`config.mk`:
```
export PLATFORM = asap7
export DESIGN_NAME = sig_phase_scheduler
export DESIGN_NICKNAME = d
export VERILOG_FILES = /design/src/rtl/sig_phase_scheduler.sv
export SDC_FILE = /design/constraint.sdc
export NUM_CORES = 1
export LEC_CHECK = 0
export ABC_AREA = 1
export BUFFER_PORTS_ARGS = -buffer_cell BUFx2_ASAP7_75t_R
export CORE_MARGIN = 1.5
export CORE_UTILIZATION = 51
export CORNER = BC
export CTS_BUF_LIST = BUFx16f_ASAP7_75t_R
export DETAILED_ROUTE_END_ITERATION = 6
export PLACE_DENSITY = 0.76
export SLEW_MARGIN = 10
export SYNTH_ARGS = -nofsm -noshare
export SYNTH_HDL_FRONTEND = slang
export SYNTH_SLANG_ARGS = --single-unit
```
`constraint.sdc`:
```
# times in ps, capacitances in fF
create_clock -name clk -period 160 [get_ports clk]
set_clock_uncertainty 5 [all_clocks]
set_input_delay 24 -clock clk [delete_from_list [all_inputs] [get_ports clk]]
set_output_delay 24 -clock clk [all_outputs]
set_load 5 [all_outputs]
```
`src/rtl/sig_phase_scheduler.sv`:
```
// sig_phase_scheduler: highway/farm-road intersection phase sequencer.
// The farm-road car sensor and the pedestrian button compete for the
// crossing slot. Grants alternate between them when both are waiting.
// Each phase is timed by a dwell down-counter that loads dwell-1 on entry.
// Optional emergency preemption is compiled in only when the macro
// EMG_PREEMPT_EN is defined. Otherwise emg_req is ignored.
module sig_phase_scheduler #(
    parameter int unsigned HWY_MIN_GREEN = 8,
    parameter int unsigned FWY_GREEN     = 6,
    parameter int unsigned YELLOW_T      = 2,
    parameter int unsigned ALL_RED_T     = 1,
    parameter int unsigned WALK_T        = 4,
    parameter int unsigned CW            = 4
) (
    input  logic       clk,
    input  logic       rst,
    input  logic       car_req,
    input  logic       ped_req,
    input  logic       emg_req,
    output logic [1:0] hwy,
    output logic [1:0] fwy,
    output logic       walk,
    output logic [2:0] phase
);

    typedef enum logic [2:0] {
        S_HG  = 3'd0,
        S_HY  = 3'd1,
        S_AR1 = 3'd2,
        S_FG  = 3'd3,
        S_FY  = 3'd4,
        S_AR2 = 3'd5,
        S_WK  = 3'd6
    } state_t;

    localparam logic [1:0] L_GREEN  = 2'b00;
    localparam logic [1:0] L_YELLOW = 2'b01;
    localparam logic [1:0] L_RED    = 2'b10;

    localparam logic SEL_CAR = 1'b0;
    localparam logic SEL_PED = 1'b1;

    localparam logic [CW-1:0] HG_LD   = CW'(HWY_MIN_GREEN - 1);
    localparam logic [CW-1:0] FG_LD   = CW'(FWY_GREEN - 1);
    localparam logic [CW-1:0] Y_LD    = CW'(YELLOW_T - 1);
    localparam logic [CW-1:0] AR_LD   = CW'(ALL_RED_T - 1);
    localparam logic [CW-1:0] WK_LD   = CW'(WALK_T - 1);
    localparam logic [CW-1:0] T_ZERO  = CW'(0);
    localparam logic [CW-1:0] T_ONE   = CW'(1);

    state_t        state_q, state_d;
    logic [CW-1:0] timer_q, timer_d;
    logic          car_pend_q, car_pend_d;
    logic          ped_pend_q, ped_pend_d;
    logic          sel_q, sel_d;     // granted requester for the current round
    logic          rr_q, rr_d;       // requester preferred on the next tie
    logic [1:0]    hwy_q, hwy_d;
    logic [1:0]    fwy_q, fwy_d;
    logic          walk_q, walk_d;
    logic [2:0]    phase_q, phase_d;

    logic          timer_zero_s;
    logic          car_any_s;
    logic          ped_any_s;
    logic          emg_s;

`ifdef EMG_PREEMPT_EN
    assign emg_s = emg_req;
`else
    // Without preemption the input is tied off and emg_s folds to zero.
    logic unused_emg_s;
    assign unused_emg_s = emg_req;
    assign emg_s        = 1'b0;
`endif

    assign timer_zero_s = (timer_q == T_ZERO);
    assign car_any_s    = car_pend_q | car_req;
    assign ped_any_s    = ped_pend_q | ped_req;

    // Next-state, dwell timer, request latching and grant arbitration.
    always_comb begin
        state_d    = state_q;
        timer_d    = timer_zero_s ? T_ZERO : (timer_q - T_ONE);
        car_pend_d = car_pend_q | (car_req & (state_q != S_FG));
        ped_pend_d = ped_pend_q | (ped_req & (state_q != S_WK));
        sel_d      = sel_q;
        rr_d       = rr_q;
        case (state_q)
            S_HG: begin
                if (emg_s) begin
                    // Min green restarts once the emergency clears.
                    timer_d = HG_LD;
                end else if (timer_zero_s && (car_any_s || ped_any_s)) begin
                    state_d = S_HY;
                    timer_d = Y_LD;
                    if (car_any_s && ped_any_s) begin
                        sel_d = rr_q;
                    end else if (car_any_s) begin
                        sel_d = SEL_CAR;
                    end else begin
                        sel_d = SEL_PED;
                    end
                    rr_d = ~sel_d;
                end else begin
                    state_d = S_HG;
                end
            end
            S_HY: begin
                if (timer_zero_s) begin
                    state_d = S_AR1;
                    timer_d = AR_LD;
                end else begin
                    state_d = S_HY;
                end
            end
            S_AR1: begin
                if (timer_zero_s) begin
                    if (emg_s) begin
                        state_d = S_AR2;
                        timer_d = AR_LD;
                    end else if (sel_q == SEL_CAR) begin
                        state_d    = S_FG;
                        timer_d    = FG_LD;
                        car_pend_d = 1'b0;
                    end else begin
                        state_d    = S_WK;
                        timer_d    = WK_LD;
                        ped_pend_d = 1'b0;
                    end
                end else begin
                    state_d = S_AR1;
                end
            end
            S_FG: begin
                if (emg_s) begin
                    state_d = S_FY;
                    timer_d = Y_LD;
                    // A grant cut short is owed to the car again.
                    if (!timer_zero_s) begin
                        car_pend_d = 1'b1;
                    end else begin
                        car_pend_d = car_pend_q;
                    end
                end else if (timer_zero_s) begin
                    state_d = S_FY;
                    timer_d = Y_LD;
                end else begin
                    state_d = S_FG;
                end
            end
            S_FY: begin
                if (timer_zero_s) begin
                    state_d = S_AR2;
                    timer_d = AR_LD;
                end else begin
                    state_d = S_FY;
                end
            end
            S_WK: begin
                if (emg_s) begin
                    state_d = S_AR2;
                    timer_d = AR_LD;
                    if (!timer_zero_s) begin
                        ped_pend_d = 1'b1;
                    end else begin
                        ped_pend_d = ped_pend_q;
                    end
                end else if (timer_zero_s) begin
                    state_d = S_AR2;
                    timer_d = AR_LD;
                end else begin
                    state_d = S_WK;
                end
            end
            S_AR2: begin
                if (timer_zero_s) begin
                    state_d = S_HG;
                    timer_d = HG_LD;
                end else begin
                    state_d = S_AR2;
                end
            end
            default: begin
                state_d = S_HG;
                timer_d = HG_LD;
            end
        endcase
    end

    // Light decode of the next state so the outputs are registered with it.
    always_comb begin
        hwy_d   = L_RED;
        fwy_d   = L_RED;
        walk_d  = 1'b0;
        phase_d = state_d;
        case (state_d)
            S_HG:    hwy_d  = L_GREEN;
            S_HY:    hwy_d  = L_YELLOW;
            S_FG:    fwy_d  = L_GREEN;
            S_FY:    fwy_d  = L_YELLOW;
            S_WK:    walk_d = 1'b1;
            default: begin
                hwy_d = L_RED;
                fwy_d = L_RED;
            end
        endcase
    end

    // State, timer, request and output registers with synchronous reset.
    always_ff @(posedge clk) begin
        if (rst) begin
            state_q    <= S_HG;
            timer_q    <= HG_LD;
            car_pend_q <= 1'b0;
            ped_pend_q <= 1'b0;
            sel_q      <= SEL_CAR;
            rr_q       <= 1'b0;
            hwy_q      <= L_GREEN;
            fwy_q      <= L_RED;
            walk_q     <= 1'b0;
            phase_q    <= 3'd0;
        end else begin
            state_q    <= state_d;
            timer_q    <= timer_d;
            car_pend_q <= car_pend_d;
            ped_pend_q <= ped_pend_d;
            sel_q      <= sel_d;
            rr_q       <= rr_d;
            hwy_q      <= hwy_d;
            fwy_q      <= fwy_d;
            walk_q     <= walk_d;
            phase_q    <= phase_d;
        end
    end

    assign hwy   = hwy_q;
    assign fwy   = fwy_q;
    assign walk  = walk_q;
    assign phase = phase_q;

endmodule

```
==> results of run 1 <==
-- layer usage --
metal | part of all wire, % | vias up | track usage [%]
M7 | 0 | - | 0
M6 | 0 | 0 | 0
M5 | 2.9 | 0 | 1.66
M4 | 7.2 | 11 | 1.39
M3 | 55 | 39 | 11.2
M2 | 34 | 561 | 9.98
M1 | - | 445 | -
-- worst register-to-register path, stage by stage, from the launching register on --
cell and delay (ps):
DFFHQNx1 46, BUFx3 22, BUFx6f 13, OAI21x1 13, INVx1 10, NAND2x1 11, OAI21x1 10, NOR2x1 13
NOR2x1 14, AOI21x1 11
-- repair_timing --
action | 4_1_cts | 5_1_grt
resized for setup | 0 | 2
setup buffers | 4 | 4
setup endpoints to repair | 5 | 13
pin swaps | 7 | 8
-- where the power goes --
group | internal (uW) | switching (uW)
Sequential | 159 | 5.32
Combinational | 26.7 | 24.4
Clock | 173 | 69.7
Total | 359 | 99.4
-- flip-flops by register name, summed over array words and instances (netlist names) --
register    cells
walk            1
car_pend_q      1
ped_pend_q      1
timer_q         4
phase           3
rr_q            1
hwy             2
sel_q           1
fwy             2
-- final timing paths --
path,endpoint,depth (start not counted),from
worst max-delay path,fwy[1]$_SDFF_PP1_,9,phase[2]$_SDFF_PP0_
worst min-delay path,sel_q$_SDFFE_PP0P_,2,rst
worst max register to register,fwy[1]$_SDFF_PP1_,9,phase[2]$_SDFF_PP0_
worst min register to register,rr_q$_SDFFE_PP0P_,2,rr_q$_SDFFE_PP0P_
-- cells by family (layout without fill, tap and decap cells) --
kind of cell,after synthesis,count (layout),synth area share [%]
AND/OR/NAND/NOR,44,44,31.1
AO/OA/AOI/OAI,27,27,22.0
buffers and inverters,26,71,11.6
flip-flops,16,16,33.1
XOR/XNOR,2,2,2.27
-- metrics by stage --
step	cell area, um2	std cells	utilization, %	worst slack, ps
floorplan	14.1	115	-	-17.6
global placement	18.0	187	67.0	-13.1
global route	19.8	198	73.7	-20.3
detailed placement	18.0	187	67.0	-14.7
finish	19.8	198	73.7	-18.5
CTS	19.4	195	72.1	-12.0
-- final cells by class --
class	instances	area [um2]
Clock buffer	3	0.962
Inverter	23	1.21
Clock inverter	1	0.0583
Fill cell	137	7.06
Tap cell	38	1.11
Multi-Input combinational cell	73	7.87
Timing Repair Buffer	44	3.94
Sequential cell	16	4.67
-- cells in the final DEF (no fill, tap or decap), drive strengths merged, types with 2 or more instances in the layout --
cell    netlist  final
BUF           3     47
INV          23     24
NOR2         21     21
DFFHQN       16     16
NAND2        16     16
OAI21         8      8
AOI21         7      7
AO21          4      4
OA21          3      3
AND2          3      3
AO221         2      2
OA211         2      2
==> Implementation_results.wiki, run 1 <==
{| class="wikitable"
! Metric !! Value
|-
| M2 WL || 96 um
|-
| Yosys top cell area share || 33.1%
|-
| Largest vdd supply drop || between 10,000 and 15,000 uV
|-
| Setup repair after global routing missed its margin || true
|-
| Fraction of layout cells with a size suffix above 1 || between 40% and 50%
|-
| Delay contributed by the slowest stage of the critical path || roughly 46 ps
|-
| Largest delay contributor family on the critical path || flip-flops
|-
| Achievable clock frequency || 5.60 GHz
|-
| Leakage component of the power || ~0.015 uW
|-
| Core footprint || 26.9 um2
|-
| Sum of M3 wire segment lengths after detailed routing || 154 um
|-
| GR Overflow Total || 0
|-
| Buffers and inverters on the worst path || 3
|-
| Count of H-tree levels built during CTS || 1
|-
| Die boundary height || 8.26 um
|-
| Diodes inserted || 0
|-
| Global routing usage summed across all routing layers || 5.04%
|-
| Clock tree from TritonCTS || built
|-
| Total chip power || 458 uW
|-
| Worst Hold Class || input port to flip-flop
|-
| Post-Route Setup TNS || -101 ps
|-
| Via count || 1,056
|-
| Register bit total from synthesis || 16
|-
| Synthesized netlist cell count || about 120
|-
| Wire length of the first global-routing pass || between 400 and 500 um
|-
| Final Critical Period || about 180 ps
|-
| Quantity of I/O buffers inserted on ports || 11
|-
| Slowest library cell on the worst path || DFFHQNx1
|-
| Synth area leaders || DFFHQNx1 33%, NOR2x1 12%, OAI21x1 6.6%, NAND2x1 6.2%, NAND2x2 6.2%
|-
| Category of the most critical setup path || flip-flop to flip-flop
|-
| Residual DRC count || 0
|-
| Post-Syn Area per Cell || 0.123 um2
|-
| Routed length on M4 || 20 um
|-
| Count leader, synth || NOR2x1
|-
| Main synth FF type || DFFHQNx1
|-
| FFs w/ async S/R, synth || 0%
|-
| Endpoint kind of the worst setup timing path || flip-flop
|-
| Master cell of the clock root buffer || BUFx16f
|-
| Cell type with the largest total area after synthesis || DFFHQNx1
|-
| Status || finished, violations left
|-
| Worst hold margin || 4.17 ps
|-
| Drt first-iter violations || 8
|-
| Routed wire length per instance || 1.41 um
|-
| Areal power density over the cells || 23,100 nW/um2
|-
| Number of nets still failing antenna checks after routing || 0
|-
| Final setup violation count || 9
|-
| Number of distinct standard cells referenced by the synthesized netlist || 24
|-
| Routed WL || 279 um
|-
| DR vias/cell || 5.33
|-
| DPL Wire Length || 204 um
|-
| Number of I/O pins || 13
|-
| Proportion of synthesized chip area in sequential cells || approximately 33%
|-
| Number of nets in the finished design || 166
|-
| Final number of hold-violating endpoints || 0
|-
| Pin slew with the least headroom to its limit || 34.0 ps
|-
| Effective utilization at floorplan || ~53%
|-
| Post-synthesis to final-layout area growth || 40.4%
|-
| CTS Hold Bufs || 0
|-
| Routability congestion estimate from global placement || 0.483
|-
| Failing checks || negative setup slack
|-
| Normalized max-slew margin || 89.4%
|-
| Insertion delay of the later-clocked pin in the worst-skew pair || 28 ps
|-
| Placement row count || 19
|-
| Largest net degree at the start of global routing || 10
|-
| Die Width || slightly above 8 um
|-
| Die Footprint || 68.2 um2
|-
| Clock Tree Buf Depth || 2
|-
| Clock-pin transition on the worst setup and hold timing paths || 8 ps
|-
| Worst endpoint required time || between 150 and 200 ps
|-
| Vias in the first global route || 1,023
|-
| Num Clock Sinks || 16
|-
| Register-to-register path setup slack || -19 ps
|-
| Critical Path, Cell by Cell || BUFx3 > BUFx6f > OAI21x1 > INVx1 > NAND2x1 > OAI21x1 > NOR2x1 > NOR2x1 > AOI21x1
|-
| Most common library cells after synthesis || 19 x NOR2x1, 18 x INVx1, 16 x DFFHQNx1
|-
| Type of element launching the critical path || flip-flop
|-
| Data arrival time of the critical path || 192 ps
|-
| Period Utilization, post-route || 112%
|-
| Number of optimization iterations in the first detailed-route pass || 2
|-
| Mapped cell area || 14.1 um2
|-
| Total count of max-transition violations in the final report || 0
|-
| Syn nets || 120
|-
| Count of yosys warnings during synthesis || 1
|-
| Slack of the critical path || -18.5 ps
|-
| Maximum net fanout on the critical path || 2
|-
| Max-capacitance violation count || 0
|-
| Number of buffers added by the clock tree synthesis step || 3
|}
Power figures use the tool's default switching activity.
==> run 2, diff against run 1 <==
--- a/config.mk
+++ b/config.mk
@@ -5,12 +5,12 @@
 export SDC_FILE = /design/constraint.sdc
 export NUM_CORES = 1
 export LEC_CHECK = 0
-export ABC_AREA = 1
 export BUFFER_PORTS_ARGS = -buffer_cell BUFx2_ASAP7_75t_R
 export CORE_MARGIN = 1.5
 export CORE_UTILIZATION = 51
 export CORNER = BC
 export CTS_BUF_LIST = BUFx16f_ASAP7_75t_R
+export CTS_CLUSTER_DIAMETER = 5
 export DETAILED_ROUTE_END_ITERATION = 6
 export PLACE_DENSITY = 0.76
 export SLEW_MARGIN = 10
==> Implementation_results.wiki, run 2 <==
{| class="wikitable"
! Metric !! Value
|-
| Max FFs per register || 4 (unchanged)
|-
| Worst endpoint required time || 174 ps (about the same)
|-
| Register-to-register path setup slack || -3 ps (+16 ps)
|-
| Commonest cells after routing, fill and taps aside || 21 x BUFx3, 15 x DFFHQNx1, 12 x INVx1, 11 x BUFx2, 9 x AND2x2
|-
| Routability congestion estimate from global placement || 0.485 (+0.48%)
|-
| Effective utilization at floorplan || 53.1% (+0.56 points)
|-
| Max-capacitance violation count || 0 (unchanged)
|-
| Type of element launching the critical path || flip-flop
|-
| Clock tree from TritonCTS || built
|-
| Maximum net fanout on the critical path || 6 (+4)
|-
| Proportion of synthesized chip area in sequential cells || 36.4% (+3.3 points)
|-
| Fraction of layout cells with a size suffix above 1 || 52.6% (+6.4 points)
|-
| DR vias/cell || 5.95 (+12%)
|-
| Worst hold margin || 7.49 ps (+3.32 ps)
|-
| Endpoint kind of the worst setup timing path || flip-flop
|-
| Syn nets || 104 (-13%)
|-
| Total chip power || 432 uW (-5.8%)
|-
| Mapped cell area || 12.8 um2 (-9.2%)
|-
| Failing checks || negative setup slack
|-
| Routed wire length per instance || 1.57 um (+11%)
|-
| Main synth FF type || DFFHQNx1
|-
| Category of the most critical setup path || flip-flop to flip-flop
|-
| GR Overflow Total || 0 (unchanged)
|-
| Count of yosys warnings during synthesis || 1 (unchanged)
|-
| DPL Wire Length || 184 um (-9.6%)
|-
| Insertion delay of the later-clocked pin in the worst-skew pair || 28 ps (about the same)
|-
| Status || finished, violations left
|-
| Die boundary height || 8.01 um (-3.0%)
|-
| Post-synthesis to final-layout area growth || 37.1%
|-
| Count leader, synth || DFFHQNx1
|-
| Slack of the critical path || -2.64 ps (+15.9 ps)
|-
| Most common library cell in the layout ignoring fill and taps || BUFx3
|-
| Post-Syn Area per Cell || 0.129 um2 (+5.5%)
|-
| Number of I/O pins || 13 (unchanged)
|-
| Largest vdd supply drop || 15,900 uV (+24%)
|-
| Core footprint || 24.1 um2 (-10%)
|-
| Number of nets in the finished design || 139 (-16%)
|-
| Data arrival time of the critical path || 177 ps (-14 ps)
|-
| Routed WL || 265 um (-5.0%)
|-
| Register bit total from synthesis || 16 (unchanged)
|-
| Pin slew with the least headroom to its limit || 37.8 ps (+3.73 ps)
|-
| Achievable clock frequency || 6.15 GHz (+9.8%)
|-
| Num Clock Sinks || 16 (unchanged)
|-
| Synth area leaders || DFFHQNx1 36%, AND2x2 6.1%, INVx1 4.4%, AO21x1 4.1%, NOR2x1 4.1%
|-
| Count of H-tree levels built during CTS || 1 (unchanged)
|-
| Count of filler cells inserted in the layout || 111 (-19%)
|-
| Yosys top cell area share || 36.4% (+3.3 points)
|-
| Number of distinct standard cells referenced by the synthesized netlist || 30 (+25%)
|-
| Setup repair after global routing missed its margin || true
|-
| Placement row count || 18 (-1)
|-
| Worst min-delay path endpoint || ped_pend_q$_SDFF_PP0_
|-
| Die Width || 8.01 um (-3.0%)
|-
| Via count || 1,005 (-4.8%)
|-
| Period Utilization, post-route || 102% (-9.9 points)
|-
| Final setup violation count || 4 (-5)
|-
| Most common library cells after synthesis || 16 x DFFHQNx1, 13 x INVx1, 9 x AND2x2
|-
| Diodes inserted || 0 (unchanged)
|-
| Areal power density over the cells || 24,600 nW/um2 (+6.2%)
|-
| Global routing usage summed across all routing layers || 5.14% (+0.10 points)
|-
| Final Critical Period || 163 ps (-15.9 ps)
|-
| Clock Tree Buf Depth || 2 (unchanged)
|-
| Normalized max-slew margin || 88.2% (-1.2 points)
|-
| Quantity of I/O buffers inserted on ports || 11 (unchanged)
|-
| Number of buffers added by the clock tree synthesis step || 3 (unchanged)
|-
| Master cell of the clock root buffer || BUFx16f
|-
| Number of cell instances on the worst register-to-register path || 4 (-5)
|-
| Worst Hold Class || input port to flip-flop
|-
| Total count of max-transition violations in the final report || 0 (unchanged)
|-
| Leakage component of the power || 0.0131 uW (-15%)
|-
| Clock-pin transition on the worst setup and hold timing paths || 7 ps (about the same)
|-
| FFs w/ async S/R, synth || 0% (unchanged)
|-
| Die Footprint || 64.2 um2 (-5.9%)
|-
| Vias in the first global route || 921 (-10%)
|-
| Cell type with the largest total area after synthesis || DFFHQNx1
|-
| Number of optimization iterations in the first detailed-route pass || 3 (+1)
|-
| Number of nets still failing antenna checks after routing || 0 (unchanged)
|-
| Largest register by flop count || timer_q
|-
| Largest net degree at the start of global routing || 13 (+3)
|-
| Residual DRC count || 0 (unchanged)
|-
| Wire length of the first global-routing pass || 431 um (-2.0%)
|-
| Hold path start || rst
|-
| Hold Path Depth || 2 (unchanged)
|-
| Critical register-to-register path startpoint || timer_q[0]$_SDFF_PP1_
|-
| Terminus of the critical flop-to-flop path || phase[0]$_SDFF_PP0_
|-
| Final number of hold-violating endpoints || 0 (unchanged)
|-
| Drt first-iter violations || 14 (+6)
|-
| Synthesized netlist cell count || 99 (-14%)
|}
-- run 2: area by class of cell --
| cell class | instances | area, um2 | share of cell area, % |
|---|---|---|---|
| clock buffer | 3 | 0.962 | 5.48 |
| multi-input combinational | 64 | 7.17 | 40.8 |
| tap | 36 | 1.05 | 5.98 |
| clock inverter | 1 | 0.0583 | 0.332 |
| inverter | 15 | 0.714 | 4.07 |
| timing repair buffer | 34 | 2.93 | 16.7 |
| sequential | 16 | 4.68 | 26.6 |
-- run 2: cells by family (layout without fill, tap and decap cells) --
group           Yosys count  after routing  synth area share, %
fa+ha+maj                 1              1                 1.02
xor+xnor                  2              2                 2.50
flops                    16             16                 36.4
buf+inv                  20             53                 10.0
simple gates             37             38                 28.7
compound gates           23             23                 21.4
-- run 2: what timing repair did --
| item | 4_1_cts | 5_1_grt |
|---|---|---|
| setup endpoints to repair | 9 | 10 |
| cloned | 1 | 0 |
| setup buffers | 2 | 5 |
| hold buffers | 0 | 0 |
| pin swaps | 4 | 6 |
| resized for setup | 2 | 3 |
-- run 2: worst max path at each step --
stage / from / to / slack [ps] / cells past startpoint
floorplan: timer_q[0]$_SDFF_PP1_ / sel_q$_SDFFE_PP0P_ / -14 / 5
global placement: timer_q[1]$_SDFF_PP1_ / walk$_SDFF_PP0_ / -11 / 4
detailed placement: timer_q[2]$_SDFF_PP1_ / walk$_SDFF_PP0_ / -13 / 4
CTS: timer_q[0]$_SDFF_PP1_ / car_pend_q$_SDFF_PP0_ / -3 / 4
global route: timer_q[0]$_SDFF_PP1_ / phase[0]$_SDFF_PP0_ / -5 / 4
finish: timer_q[0]$_SDFF_PP1_ / phase[0]$_SDFF_PP0_ / -3 / 4
-- run 2: worst max-delay path, stage by stage, from the launching register on --
cell,delay (ps)
DFFHQNx1,42
AND4x2,41
XNOR2x2,31
OR4x1,27
INVx1,7
-- run 2: layer usage --
metal  vias to the layer above  routed length, um  GRT usage, %
M1                         410                  -             -
M7                           -                  0             0
M3                          50                143          11.1
M2                         536                 94          9.87
M6                           0                  0             0
M5                           0                  7          1.95
M4                           9                 20          1.86
-- run 2: per-stage QoR --
step / TNS [ps] / instances / area (um2) / utilization [%] / setup slack [ps]
4_1_cts: -8.30 / 164 / 17.1 / 70.8 / -3.05
5_1_grt: -21.2 / 169 / 17.6 / 72.8 / -5.17
3_3_place_gp: -50.3 / 157 / 15.6 / 64.6 / -11.3
3_5_place_dp: -66.7 / 157 / 15.6 / 64.6 / -12.7
6_report: -6.52 / 169 / 17.6 / 72.8 / -2.64
2_1_floorplan: -52.3 / 99 / 12.8 / - / -13.6
-- run 2: where the power goes --
part | leakage [uW] | total (uW) | switching (uW) | internal, uW
sequential | 0.00254 | 161 | 4.00 | 157
combinational | 0.00951 | 31.0 | 14.1 | 16.9
clock | 0.00101 | 239 | 66.5 | 173
==> run 3, diff against run 2 <==
--- a/config.mk
+++ b/config.mk
@@ -5,13 +5,13 @@
 export SDC_FILE = /design/constraint.sdc
 export NUM_CORES = 1
 export LEC_CHECK = 0
-export BUFFER_PORTS_ARGS = -buffer_cell BUFx2_ASAP7_75t_R
 export CORE_MARGIN = 1.5
-export CORE_UTILIZATION = 51
+export CORE_UTILIZATION = 55
 export CORNER = BC
 export CTS_BUF_LIST = BUFx16f_ASAP7_75t_R
 export CTS_CLUSTER_DIAMETER = 5
 export DETAILED_ROUTE_END_ITERATION = 6
+export DONT_BUFFER_PORTS = 1
 export PLACE_DENSITY = 0.76
 export SLEW_MARGIN = 10
 export SYNTH_ARGS = -nofsm -noshare
==> constraint.sdc (replaced) <==
# times in ps, capacitances in fF
create_clock -name clk -period 160 [get_ports clk]
set_clock_uncertainty 5 [all_clocks]
set_input_delay 24 -clock clk [delete_from_list [all_inputs] [get_ports clk]]
set_output_delay 24 -clock clk [all_outputs]
set_load 2 [all_outputs]
==> Implementation_results.wiki, run 3 (synthesis gave the netlist of run 2 again) <==
{| class="wikitable"
! Metric !! Value
|-
| Post-synthesis to final-layout area growth || 26.2%
|-
| Vias in the first global route || 879 (-4.6%)
|-
| Slowest library cell on the worst path || DFFHQNx1
|-
| Most common library cell in the layout ignoring fill and taps || DFFHQNx1
|-
| Worst min-delay path endpoint || car_pend_q$_SDFF_PP0_
|-
| Largest delay contributor family on the critical path || simple AND/OR/NAND/NOR gates
|-
| Net switching share of the total power || 17.8% (-1.8 points)
|-
| Leakage component of the power || 0.0118 uW (-9.3%)
|-
| Number of nets in the finished design || 123 (-12%)
|-
| Achievable clock frequency || 5.93 GHz (-3.5%)
|-
| Commonest cells after routing, fill and taps aside || 16 x DFFHQNx1, 13 x INVx1, 13 x BUFx3, 8 x AND2x2
|-
| Number of nets still failing antenna checks after routing || 0 (unchanged)
|-
| Placement row count || 17 (-1)
|-
| DR vias/cell || 6.05 (+1.8%)
|-
| Largest net degree at the start of global routing || 9 (-4)
|-
| Total count of max-transition violations in the final report || 0 (unchanged)
|-
| Period Utilization, post-route || 105% (+3.7 points)
|-
| Final Critical Period || 169 ps (+5.90 ps)
|-
| Sequential share of power || 38.3% (+1.0 points)
|-
| Fraction of layout cells with a size suffix above 1 || 42.2% (-10 points)
|-
| Hold Path Depth || 1 (-1)
|-
| Number of buffers added by the clock tree synthesis step || 3 (unchanged)
|-
| Via count || 908 (-9.7%)
|-
| Routed WL || 224 um (-15%)
|-
| Register-to-register path setup slack || -9 ps (-6 ps)
|-
| Clock tree from TritonCTS || built
|-
| Worst Hold Class || input port to flip-flop
|-
| Global routing usage summed across all routing layers || 4.70% (-0.44 points)
|-
| Num Clock Sinks || 16 (unchanged)
|-
| Max-capacitance violation count || 0 (unchanged)
|-
| GR Overflow Total || 0 (unchanged)
|-
| Insertion delay of the later-clocked pin in the worst-skew pair || 28 ps (about the same)
|-
| Number of I/O pins || 13 (unchanged)
|-
| Die boundary height || 7.83 um (-2.3%)
|-
| Failing checks || negative setup slack
|-
| Die Width || 7.83 um (-2.3%)
|-
| Design Area, Final || 16.2 um2 (-8.0%)
|-
| Areal power density over the cells || 25,900 nW/um2 (+5.3%)
|-
| Master cell of the clock root buffer || BUFx16f
|-
| Largest vdd supply drop || 12,900 uV (-19%)
|-
| Die Footprint || 61.3 um2 (-4.6%)
|-
| Clock Tree Buf Depth || 2 (unchanged)
|-
| Post-Route Setup TNS || -33.2 ps (-26.7 ps)
|-
| Hold path start || car_req
|-
| Delay contributed by the slowest stage of the critical path || 38 ps (-4 ps)
|-
| Max FFs per register || 4 (unchanged)
|-
| Post-Route Utilization || 73.3% (+0.53 points)
|-
| Largest register by flop count || timer_q
|-
| DPL Wire Length || 171 um (-7.4%)
|-
| Sw Pwr || 74.6 uW (-12%)
|-
| Residual DRC count || 0 (unchanged)
|-
| Instance area after placement || 14.8 um2 (-5.4%)
|-
| Drt first-iter violations || 20 (+6)
|-
| Wire length of the first global-routing pass || 369 um (-14%)
|-
| Routed wire length per instance || 1.49 um (-4.8%)
|-
| Launch point of the critical path || timer_q[2]$_SDFF_PP1_
|-
| Status || finished, violations left
|-
| Worst endpoint required time || 178 ps (+4 ps)
|-
| Critical register-to-register path startpoint || timer_q[2]$_SDFF_PP1_
|-
| Share of total power in combinational logic || 6.7% (-0.5 points)
|-
| Critical Path, Cell by Cell || AND4x2 > BUFx6f > NAND2x2 > OR5x1 > OA211x2
|-
| Diodes inserted || 0 (unchanged)
|-
| Slack of the critical path || -8.54 ps (-5.90 ps)
|-
| Setup repair after global routing missed its margin || true
|-
| Cell internal power dissipation || 344 uW (-0.91%)
|-
| Data arrival time of the critical path || 186 ps (+9 ps)
|-
| Type of element launching the critical path || flip-flop
|-
| Pin slew with the least headroom to its limit || 38.7 ps (+0.922 ps)
|-
| Share of total power in the clock network || 55.1% (-0.4 points)
|-
| Quantity of I/O buffers inserted on ports || 0 (-11)
|-
| Buffers and inverters on the worst path || 1 (unchanged)
|-
| Final setup violation count || 6 (+2)
|-
| Terminus of the critical flop-to-flop path || sel_q$_SDFFE_PP0P_
|-
| Number of cell instances on the worst register-to-register path || 5 (+1)
|-
| Normalized max-slew margin || 87.9% (-0.29 points)
|-
| Clock-pin transition on the worst setup and hold timing paths || 7 ps (about the same)
|-
| Routability congestion estimate from global placement || 0.509 (+4.9%)
|-
| Final number of hold-violating endpoints || 0 (unchanged)
|-
| Effective utilization at floorplan || 58.1% (+5.0 points)
|-
| Core footprint || 22.1 um2 (-8.6%)
|-
| Category of the most critical setup path || flip-flop to flip-flop
|-
| Number of optimization iterations in the first detailed-route pass || 2 (-1)
|-
| Count of H-tree levels built during CTS || 1 (unchanged)
|-
| Endpoint kind of the worst setup timing path || flip-flop
|-
| Maximum net fanout on the critical path || 5 (-1)
|}
run 3: cell count changes in the layout (fill, tap and decap cells not counted), sizes merged:
cell  previous run  this run
AND4             2         1
BUF             37        22
INV             16        15
run 3: worst reg2reg max path: cells and delay by family, from the launching register on:
kind	cells	stage delay, ps
AOI/OAI and AO/OA	1	28
and+or+nand+nor	3	75
DFF	1	38
buffers and inverters	1	17
run 3: worst max-delay path by stage:
| stage | end | slack [ps] | cells past startpoint |
|---|---|---|---|
| 2_1_floorplan | sel_q$_SDFFE_PP0P_ | -14 | 5 |
| 3_3_place_gp | phase[0]$_SDFF_PP0_ | -14 | 5 |
| 3_5_place_dp | phase[0]$_SDFF_PP0_ | -16 | 5 |
| 4_1_cts | sel_q$_SDFFE_PP0P_ | -9 | 5 |
| 5_1_grt | sel_q$_SDFFE_PP0P_ | -11 | 5 |
| 6_report | sel_q$_SDFFE_PP0P_ | -9 | 5 |
run 3: timing repair:
| item | in CTS | in global routing |
|---|---|---|
| resized for setup | 1 | 2 |
| endpoints found under the setup margin | 9 | 10 |
| pin swaps | 4 | 5 |
| gates cloned | 0 | 0 |
| hold buffers | 1 | 0 |
| setup buffers | 3 | 0 |
| endpoints found under the hold margin | 4 | 0 |
run 3: metal layers:
layer,routed length [um],GRT usage [%],vias to the layer above
M5,5,1.26,0
M3,115,9.90,46
M6,0,0,0
M1,-,-,374
M7,0,0,-
M2,81,9.68,479
M4,22,1.93,9
run 3: layout make-up:
| class | instances | area (um2) |
|---|---|---|
| Multi-Input combinational cell | 63 | 6.93 |
| Inverter | 15 | 0.685 |
| Sequential cell | 16 | 4.67 |
| Fill cell | 97 | 5.89 |
| Timing Repair Buffer | 19 | 1.94 |
| Clock buffer | 3 | 0.962 |
| Tap cell | 34 | 0.991 |
run 3: through the flow:
step / power, uW / setup WS (ps) / hold WS [ps] / cells
final: 418 / -8.54 / 0.849 / 150
after CTS: 419 / -8.59 / 1.06 / 150
after global routing: 425 / -11.0 / 0.416 / 150
after global placement: 189 / -14.5 / 15.3 / 143
after floorplan: 186 / -13.6 / 26.0 / 99
after detailed placement: 189 / -16.2 / 15.1 / 143
run 3: power by group through the flow:
stage	Sequential, uW	Combinational [uW]	Clock, uW
2_1_floorplan	164	21.9	0
3_3_place_gp	163	25.8	0
3_5_place_dp	163	26.1	0
4_1_cts	160	27.7	231
5_1_grt	160	29.0	236
6_report	160	27.8	230
